### config.mk
export PLATFORM = ihp-sg13g2
export DESIGN_NAME = zle_param
export DESIGN_NICKNAME = d
export VERILOG_FILES = /design/src/rtl/zle_param.sv
export SDC_FILE = /design/constraint.sdc
export NUM_CORES = 1
export LEC_CHECK = 0
export BUFFER_PORTS_ARGS = -buffer_cell sg13g2_buf_2
export CAP_MARGIN = 20
export CORE_MARGIN = 17
export CORE_UTILIZATION = 40
export DETAILED_ROUTE_END_ITERATION = 8
export GPL_TIMING_DRIVEN = 0
export PLACE_DENSITY_LB_ADDON = 0.15
export SYNTH_ARGS = -nofsm -noshare
export SYNTH_HDL_FRONTEND = slang
export SYNTH_SLANG_ARGS = --single-unit
### constraint.sdc
create_clock -name clock -period 1.6 [get_ports clock]
set_clock_uncertainty 0.05 [all_clocks]
set_input_delay 0.32 -clock clock [delete_from_list [all_inputs] [get_ports clock]]
set_output_delay 0.32 -clock clock [all_outputs]
set_load 0.01 [all_outputs]
### src/rtl/zle_param.sv
// Zero run-length encoder: nonzero words pass as literal tokens, zero runs
// collapse into one run token; EOS flushes any partial run, bypass forces literals.
module zle_param #(
  parameter int DW     = 3,
  parameter int CW     = 4,
  parameter int MAXRUN = 15,
  localparam int OW    = ((DW > CW) ? DW : CW) + 1
) (
  input  logic          clock,
  input  logic          reset,
  input  logic [DW-1:0] i_d,
  input  logic          i_eos,
  input  logic          i_byp,
  input  logic          i_v,
  output logic          i_b,
  output logic [OW-1:0] o_d,
  output logic          o_eos,
  output logic          o_v,
  input  logic          o_b
);

  if (MAXRUN < 1 || MAXRUN > (2**CW) - 1) begin : g_bad_maxrun
    $error("zle_param: MAXRUN out of range 1..2^CW-1");
  end

  localparam logic [1:0] ACCEPT   = 2'd0;
  localparam logic [1:0] PEND_LIT = 2'd1;
  localparam logic [1:0] PEND_EOS = 2'd2;

  logic [1:0]    state, nxt_state;
  logic [CW-1:0] cnt, nxt_cnt;
  logic [DW-1:0] pend, nxt_pend;
  logic [CW:0]   cnt_inc;
  logic          can_load, in_xfer, load, ld_eos;
  logic [OW-1:0] ld_d;

  function automatic logic [OW-1:0] run_tok(input logic [CW-1:0] n);
    run_tok = '0;
    run_tok[OW-1] = 1'b1;
    run_tok[CW-1:0] = n;
  endfunction

  function automatic logic [OW-1:0] lit_tok(input logic [DW-1:0] d);
    lit_tok = '0;
    lit_tok[DW-1:0] = d;
  endfunction

  assign can_load = !o_v || !o_b;
  assign i_b      = reset || (state != ACCEPT) || !can_load;
  assign in_xfer  = i_v && !i_b;
  assign cnt_inc  = {1'b0, cnt} + 1'b1;

  always_comb begin
    load      = 1'b0;
    ld_d      = '0;
    ld_eos    = 1'b0;
    nxt_state = state;
    nxt_cnt   = cnt;
    nxt_pend  = pend;
    case (state)
      ACCEPT: if (in_xfer) begin
        if (i_eos) begin
          load = 1'b1;
          if (cnt != '0) begin
            // flush the partial run first; EOS follows from PEND_EOS
            ld_d      = run_tok(cnt);
            nxt_cnt   = '0;
            nxt_state = PEND_EOS;
          end else begin
            ld_eos = 1'b1;
          end
        end else if (i_d == '0 && !i_byp) begin
          if (cnt_inc == (CW+1)'(MAXRUN)) begin
            load    = 1'b1;
            ld_d    = run_tok(CW'(MAXRUN));
            nxt_cnt = '0;
          end else begin
            nxt_cnt = cnt_inc[CW-1:0];
          end
        end else if (cnt == '0) begin
          load = 1'b1;
          ld_d = lit_tok(i_d);
        end else begin
          load      = 1'b1;
          ld_d      = run_tok(cnt);
          nxt_cnt   = '0;
          nxt_pend  = i_d;
          nxt_state = PEND_LIT;
        end
      end
      PEND_LIT: if (can_load) begin
        load      = 1'b1;
        ld_d      = lit_tok(pend);
        nxt_state = ACCEPT;
      end
      PEND_EOS: if (can_load) begin
        load      = 1'b1;
        ld_eos    = 1'b1;
        nxt_state = ACCEPT;
      end
      default: begin
        nxt_state = ACCEPT;
        nxt_cnt   = '0;
      end
    endcase
  end

  always_ff @(posedge clock) begin
    if (reset) begin
      state <= ACCEPT;
      cnt   <= '0;
      pend  <= '0;
      o_v   <= 1'b0;
      o_d   <= '0;
      o_eos <= 1'b0;
    end else begin
      state <= nxt_state;
      cnt   <= nxt_cnt;
      pend  <= nxt_pend;
      if (load) begin
        o_v   <= 1'b1;
        o_d   <= ld_d;
        o_eos <= ld_eos;
      end else if (o_v && !o_b) begin
        o_v <= 1'b0;
      end
    end
  end

endmodule

Word level (Yosys, flattened, before mapping):

Cells that the tools add are included.

* register bits after elaboration: 16

* bitwise gates (word level): 4
* mux-type cells: 34
* reductions and logical operators: 21
* add/subtract/negate cells: 1
* equal/unequal tests: 9

Operator list (count)
* two-way mux 5 bit: 6
* two-way mux 4 bit: 6
* two-way mux 2 bit: 6
* two-way mux 1 bit: 10
* one-hot mux 5 bit (2 select lines): 1
* AND reduction 5 bit: 2
* != test 3 bit (second input constant): 3
* one-hot mux 4 bit (2 select lines): 1
* adder 4 x 1 -> 5 bit (second input constant): 1
* equality test 5 x 4 -> 1 bit (second input constant): 1
* zero test 1 bit: 5
* zero test 4 bit: 1
* != test 4 bit (second input constant): 1
* NOT 1 bit: 4
* one-hot mux 1 bit (2 select lines): 2
* one-hot mux 2 bit (2 select lines): 1
* AND reduction 4 bit: 1
* nonzero test 2 bit: 2
* nonzero test 4 bit: 1
* logical AND 1 bit: 3
* zero test 3 bit: 1
* logical OR 1 bit: 3
* two-way mux 3 bit: 1
* equality test 2 x 1 -> 1 bit (second input constant): 1
* other kinds (5): 5

Depth between registers and ports, before layout:

Gate-level depths: netlist of run 1.

* depth after elaboration: 9
* depth in mapped cells: 6
* gate-level depth less buffers: 5

Worst setup path after synthesis of run 1:

OpenSTA, ideal clock, no wires.

* kind: input port to flip-flop
* start: in o_b
* end: reg pend[0]
* path slack: 349 ps
* cell stages on the path: 6
* library setup time: 124 ps
* path buffers: 1
* arrival: 1076 ps
* path through: a21oi_2 nand3_1 buf_2 or4_2 mux2_1 nor2b_1

* cells in the longest elaborated chain, start to end: 7

RTL lines
* start, declared: line 19 `input logic o_b`
* zero test 1 bit: line 48 `assign can_load = !o_v || !o_b;`
* logical OR 1 bit: line 48
* zero test 1 bit: line 49 `assign i_b = reset || (state != ACCEPT) || !can_load;`
* logical OR 1 bit: line 49
* zero test 1 bit: line 50 `assign in_xfer = i_v && !i_b;`
* logical AND 1 bit: line 50
* AND reduction 5 bit (no source line)
* end signal, assigned: line 119 `pend <= nxt_pend;`
* end, declared: line 32 `logic [DW-1:0] pend, nxt_pend;`

Every way passes these cells.
A chain may end at the register's enable or synchronous reset.

Worst setup path in the final report of run 1:

* start: in reset
* end: out i_b

* cells in the longest elaborated chain, start to end: 2

RTL lines
* start, declared: line 10 `input logic reset,`
* logical OR 1 bit (2 in a row): line 49
* end, declared: line 15 `output logic i_b,`

Every way passes these cells.

==> summary.md, run 1 <==
| Metric | Value |
|---|---|
| Status | finished, final reports clean |
| Largest delay share family, worst path | buffers and inverters |
| Largest net degree at the start of global routing | 9 |
| Sequential fraction of the synthesis area | 0.484 |
| Largest area contributor in the netlist | dfrbpq_1 |
| Worst hold slack | 253 ps |
| Clk slew on worst S/H paths | 40 ps |
| Initial Utilization | 0.423 |
| Power Density | 391 mW/mm^2 |
| Minimum clock period | 1370 ps |
| Crit-path max cell delay | 200 ps |
| Leakage | 123 nW |
| Area growth from synthesis to layout | 18.9% |
| Gpl congestion | 0.479 |
| Total track usage | 0.0478 |
| Final Util | 0.503 |
| Diodes inserted | 0 |
| WS Path Type | in2out |
| Setup bufs post-CTS | 0 |
| Worst hold stages | 2 |
| Hold Crit Start | o_d[1]$_SDFFE_PP0P_ |
| Die width | 97.6 um |
| Antenna violations before repair | 0 |
| Buffers and inverters on the worst path | 4 |
| Final slew viol count | 0 |
| Share of the synthesized area in the top cell type | 0.484 |
| Row count | 16 |
| Syn. warnings | 1 |
| Post-CTS Resized | 0 |
| Top_reg_cell synth | dfrbpq_1 |
| First-pass GRT wire length | 4720 um |
| Vias in the first global route | 813 |
| Max_cap viols | 0 |
| Clock share of power | 0.200 |
| Via count | 784 |
| Sw Pwr | 0.124 mW |
| RSZ-0062 raised after global routing | false |
| Clk buf depth | 2 |
| Hold EP | o_d[1]$_SDFFE_PP0P_ |
| # setup viols final | 0 |
| Fmax | 729 MHz |
| CP max-delay cell | nor3_1 |
| Worst vdd ir | 2260 uV |
| Synth Instances | 100 |
| Hold_buf cts | 0 |
| Total power | 0.753 mW |
| Htree depth | 2 |
| Internal power | 0.630 mW |
| Final Hold Fails | 0 |
| Clock latency reported for the late side of the worst-skew pair | 190 ps |
| Seq cells post-synth | 16 |
| WL Metal3 | 1370 um |
| CTS Sinks | 16 |
| Syn Area/Cell | 16.2 um^2 |
| Pre-antenna DRT Iters | 3 |
| DRT Metal2 WL | 1380 um |
| Critical Path End Type | output pin |
| CP required | 1230 ps |
| GRT overflow | 0 |
| Core Region | 0.00383 mm^2 |
| Worst hold path type | reg2reg |
| Worst R2R Start | cnt[1]$_SDFFE_PP0P_ |
| Routed length per placed instance | 20.7 um |
| Share of cells above drive strength 1 | 0.197 |
| CP Launch Type | input port |
| Max_slew headroom | 0.872 |
| Setup_tns | 0 ps |
| Reg2reg path depth | 5 |
| Reg-to-reg endpoint | cnt[1]$_SDFFE_PP0P_ |
| # IOs | 17 |
| Crit path cell chain | buf_2 -> buf_1 -> buf_1 -> nor3_1 -> nand2_1 -> buf_2 |
| Initial DRC count | 54 |
| Fin crit share | 0.858 |
| Total die area | 0.00953 mm^2 |
| Mapped cell area | 0.00162 mm^2 |
| Final HPWL DP | 2230 um |
| Remaining antenna violation count after routing | 0 |
| PortBufs | 16 |
| Distinct cells, synth | 28 |
| Post-route DRC | 0 |
| TritonCTS clock tree | built |
| Top Layer Used | Metal4 |
| Die Y | 97.6 um |
| Sequential power share | 0.731 |
| Crit Path Max Fanout | 8 |
| Worst Path Arrival | 1000 ps |
| Max-fanout violation count | 0 |
| Most area-consuming cells after synthesis | dfrbpq_1, o21ai_1, nand3b_1 |
| # Taps | 0 |
| Final wirelength | 2840 um |
| Metal4 Wirelength | 89 um |
| CTS root buffer | buf_2 |
| CTS Buf Count | 5 |
| Slew of the pin with the lowest slew margin | 320 ps |
| Routed vias/inst | 5.72 |
| Final #Nets | 148 |
| Reg2reg setup slack | 260 ps |
| Sw Ratio | 0.164 |
| Gate power share | 0.069 |
==> cells in the final DEF (no fill, tap or decap), types with 4 or more instances in the layout <==
| master | n |
|---|---|
| nand2_1 | 8 |
| nor3_1 | 4 |
| dfrbpq_1 | 16 |
| a22oi_1 | 6 |
| o21ai_1 | 11 |
| nand3b_1 | 6 |
| buf_2 | 22 |
| nand3_1 | 7 |
| inv_1 | 8 |
| a21oi_1 | 4 |
| tiehi | 16 |
==> worst reg2reg max path, delay by kind of cell (launching register included) <==
| family | cells | stage delay [ps] |
|---|---|---|
| DFF | 1 | 230 |
| and+or+nand+nor | 1 | 320 |
| AOI/OAI and AO/OA | 4 | 600 |
==> kinds of logic after synthesis <==
kind of cell / synth area share
xor gates and xnor gates: 0.00896
and+or+nand+nor: 0.274
muxes: 0.0336
AOI/OAI and AO/OA: 0.158
other: 0.00448
buffers and inverters: 0.0370
DFF: 0.484
==> through the flow <==
step,std cells,setup slack (ps),instance area [um^2]
4_1_cts,137,219,1930
2_1_floorplan,115,349,1730
3_3_place_gp,131,195,1870
3_5_place_dp,132,138,1880
5_1_grt,137,94.7,1930
6_report,137,227,1930
==> cell usage after synthesis (3+ instances only) <==
master    number
dfrbpq_1      16
nor2_1         3
a22oi_1        6
mux2_1         3
nor2b_1        3
o21ai_1       11
nand3b_1       6
nor3_1         4
nand2_1        8
a21oi_1        4
inv_1          8
nand3_1        7
==> per-layer routing <==
layer,track usage,vias to the layer above
Metal1,-,431
Metal2,0.113,338
Metal3,0.0797,15
Metal4,0.00313,0
Metal5,0,-
==> state kept, by name, summed over array words and instances (netlist names) <==
register,flops
o_d,5
state,2
cnt,4
o_v,1
pend,3
o_eos,1
==> area by class of cell <==
type                    instances  area (um^2)
fillers                       250         1910
flip-flops and latches         16          784
multi-input cells              73          769
repair buffers                 17          152
tie cells                      16          116
clock buffers                   5         45.4
inverters                       8         43.5
plain buffers                   2         16.3
==> worst max-delay path by stage <==
stage | depth (start not counted) | start | end | slack, ps
finish | 6 | reset | i_b | 230
global route | 5 | cnt[1]$_SDFFE_PP0P_ | cnt[1]$_SDFFE_PP0P_ | 90
CTS | 6 | reset | i_b | 220
detailed placement | 8 | reset | cnt[1]$_SDFFE_PP0P_ | 140
global placement | 7 | o_b | pend[2]$_SDFFE_PP0P_ | 200
floorplan | 6 | o_b | pend[0]$_SDFFE_PP0P_ | 350
==> power groups by stage <==
| stage | combinational (mW) | sequential (mW) | clock [mW] |
|---|---|---|---|
| 2_1_floorplan | 0.0269 | 0.560 | 0 |
| 4_1_cts | 0.0516 | 0.551 | 0.158 |
| 6_report | 0.0518 | 0.551 | 0.151 |
| 5_1_grt | 0.0589 | 0.550 | 0.179 |
| 3_3_place_gp | 0.0503 | 0.559 | 0 |
| 3_5_place_dp | 0.0515 | 0.559 | 0 |
(Power assumes the default switching activity.)
==> inputs of run 2 (changes only) <==
Clock period 1.6 ns to 1.26 ns, I/O delays scaled along.
==> summary.md, run 2 (synthesis results as in run 1) <==
| Metric | Value |
|---|---|
| Status | finished, final reports clean |
| Max_cap viols | 0 (unchanged) |
| Antenna violations before repair | 0 (unchanged) |
| Biggest register | o_d |
| Most frequent cells in the layout | buf_2, tiehi, dfrbpq_1, o21ai_1 |
| Sw Pwr | 0.158 mW (+28%) |
| Clk slew on worst S/H paths | 60 ps (+20 ps) |
| Total track usage | 0.0484 (+0.000560) |
| Total power | 0.961 mW (+28%) |
| Final #Nets | 155 (+4.7%) |
| TritonCTS clock tree | built |
| Worst Path Arrival | 1200 ps (+200 ps) |
| # setup viols final | 0 (unchanged) |
| Area growth from synthesis to layout | 23.4% |
| Sw Ratio | 0.165 (+0.000800) |
| Worst hold path type | in2reg |
| # IOs | 17 (unchanged) |
| Gate power share | 0.071 (+0.002) |
| Sequential power share | 0.729 (-0.002) |
| Power Density | 481 mW/mm^2 (+23%) |
| Core Region | 0.00383 mm^2 (unchanged) |
| # Taps | 0 (unchanged) |
| Row count | 16 (unchanged) |
| Critical Path End Type | register |
| CP Launch Type | register |
| Grt Metal4 use | 0.00418 (+0.00104) |
| Global-route Metal3 utilization | 0.0801 (+0.000389) |
| Fmax | 841 MHz |
| Grt Metal2 use | 0.114 (+0.00104) |
| Slew of the pin with the lowest slew margin | 302 ps (-17.7 ps) |
| Diodes inserted | 0 (unchanged) |
| Crit Path Max Fanout | 4 (-4) |
| Placed Cells incl. Taps | 132 (unchanged) |
| Htree depth | 2 (unchanged) |
| Share of cells above drive strength 1 | 0.229 (+0.0321) |
| GRT Max-Usage Layer | Metal2 |
| Worst setup startpoint | o_v$_SDFFE_PP0P_ |
| CTS Sinks | 16 (unchanged) |
| Crit path cell chain | a21oi_2 -> nand3_1 -> buf_4 -> or4_2 -> mux2_1 -> nor2b_1 |
| Buffers and inverters on the worst path | 1 (-3) |
| Worst vdd ir | 2570 uV (+14%) |
| Largest delay share family, worst path | simple AND/OR/NAND/NOR gates |
| CTS root buffer | buf_2 |
| Initial DRC count | 55 (+1.9%) |
| Worst R2R Start | o_v$_SDFFE_PP0P_ |
| Area occupied by multi-input gates | 777 um^2 (+0.94%) |
| CP max-delay cell | or4_2 |
| Clock share of power | 0.200 (about the same) |
| Post-route DRC | 0 (unchanged) |
| CTS Buf Count | 5 (unchanged) |
| Die width | 97.6 um (unchanged) |
| Pre-antenna DRT Iters | 4 (+1) |
| Reg2reg setup slack | 70 ps (-190 ps) |
| Clock latency reported for the late side of the worst-skew pair | 190 ps (about the same) |
| Register area | 789 um^2 (+0.69%) |
| Leakage | 119 nW (-2.7%) |
| Hold Crit Start | i_eos |
| Clk buf depth | 2 (unchanged) |
| Fin crit share | 0.944 |
| Total die area | 0.00953 mm^2 (unchanged) |
| Commonest non-fill, non-tap cell in the layout | buf_2 |
| Max-fanout violation count | 0 (unchanged) |
| PortBufs | 16 (unchanged) |
| Routed length per placed instance | 20.3 um (-1.8%) |
| Internal power | 0.803 mW (+27%) |
| Top flop regs | o_d x5, cnt x4, pend x3 |
| WS Path Type | reg2reg |
| Max_slew headroom | 0.879 (+0.00707) |
| Initial Utilization | 0.423 (unchanged) |
| Die Y | 97.6 um (unchanged) |
| Final HPWL DP | 2230 um (unchanged) |
| CP required | 1270 ps (+40 ps) |
| Fill cells | 243 (-2.8%) |
| Crit-path max cell delay | 290 ps (+90 ps) |
| Routed vias/inst | 5.66 (-1.1%) |
| Final slew viol count | 0 (unchanged) |
| Non-Filler Instances | 144 (+5.1%) |
| Remaining antenna violation count after routing | 0 (unchanged) |
| Largest net degree at the start of global routing | 9 (unchanged) |
| GRT overflow | 0 (unchanged) |
| Max reg flops | 5 (unchanged) |
| Via count | 815 (+4.0%) |
| Final Hold Fails | 0 (unchanged) |
| Hold_buf cts | 0 (unchanged) |
| Final wirelength | 2930 um (+3.2%) |
| Gpl congestion | 0.479 (unchanged) |
| First-pass GRT wire length | 4800 um (+1.5%) |
| Vias in the first global route | 829 (+2.0%) |
| Minimum clock period | 1190 ps |
==> run 2: timing repair <==
| action | CTS | global route |
|---|---|---|
| setup buffers | 3 | 4 |
| endpoints found under the setup margin | 7 | 7 |
| gates resized for setup | 2 | 3 |
| pin swaps | 2 | 2 |
==> run 2: power by group through the flow <==
stage | Clock, mW | Combinational, mW | Sequential, mW
floorplan | 0 | 0.0341 | 0.711
global placement | 0 | 0.0639 | 0.710
detailed placement | 0 | 0.0653 | 0.710
CTS | 0.201 | 0.0657 | 0.699
global route | 0.227 | 0.0777 | 0.699
finish | 0.192 | 0.0686 | 0.700
==> run 2: area by class of cell <==
| type | instances | area share |
|---|---|---|
| Buffer | 2 | 0.0109 |
| Clock buffer | 5 | 0.0227 |
| Inverter | 8 | 0.0218 |
| Multi-Input combinational cell | 73 | 0.388 |
| Sequential cell | 16 | 0.395 |
| Tie cell | 16 | 0.0581 |
| Timing Repair Buffer | 24 | 0.103 |
==> run 2: final timing paths <==
path,end,cells after the start
worst max register to register,pend[2]$_SDFFE_PP0P_,6
worst min-delay path,state[1]$_SDFFE_PP0P_,3
worst min register to register,o_d[1]$_SDFFE_PP0P_,2
worst max-delay path,pend[2]$_SDFFE_PP0P_,6
==> run 2: per-layer routing <==
metal | vias to the layer above | wire length (um) | share of wire
Metal1 | 444 | - | -
Metal2 | 357 | 1430 | 0.49
Metal3 | 14 | 1400 | 0.48
Metal4 | 0 | 94 | 0.032
Metal5 | - | 0 | 0
==> run 2: through the flow <==
step | util | TNS [ps] | instance area, um^2 | hold WS (ps) | setup slack, ps
final | 0.522 | 0 | 2000 | 232 | 70.7
after global routing | 0.522 | -7.46 | 2000 | 214 | -7.46
after CTS | 0.510 | 0 | 1950 | 224 | 2.26
after detailed placement | 0.491 | -996 | 1880 | 243 | -134
after global placement | 0.489 | -779 | 1870 | 238 | -77.9
after floorplan | - | 0 | 1730 | 244 | 77.3
==> run 2: tightest hold or removal path, cell delays in order <==
cell,delay (ps)
buf_2,80
a22oi_1,70
nor3_1,40
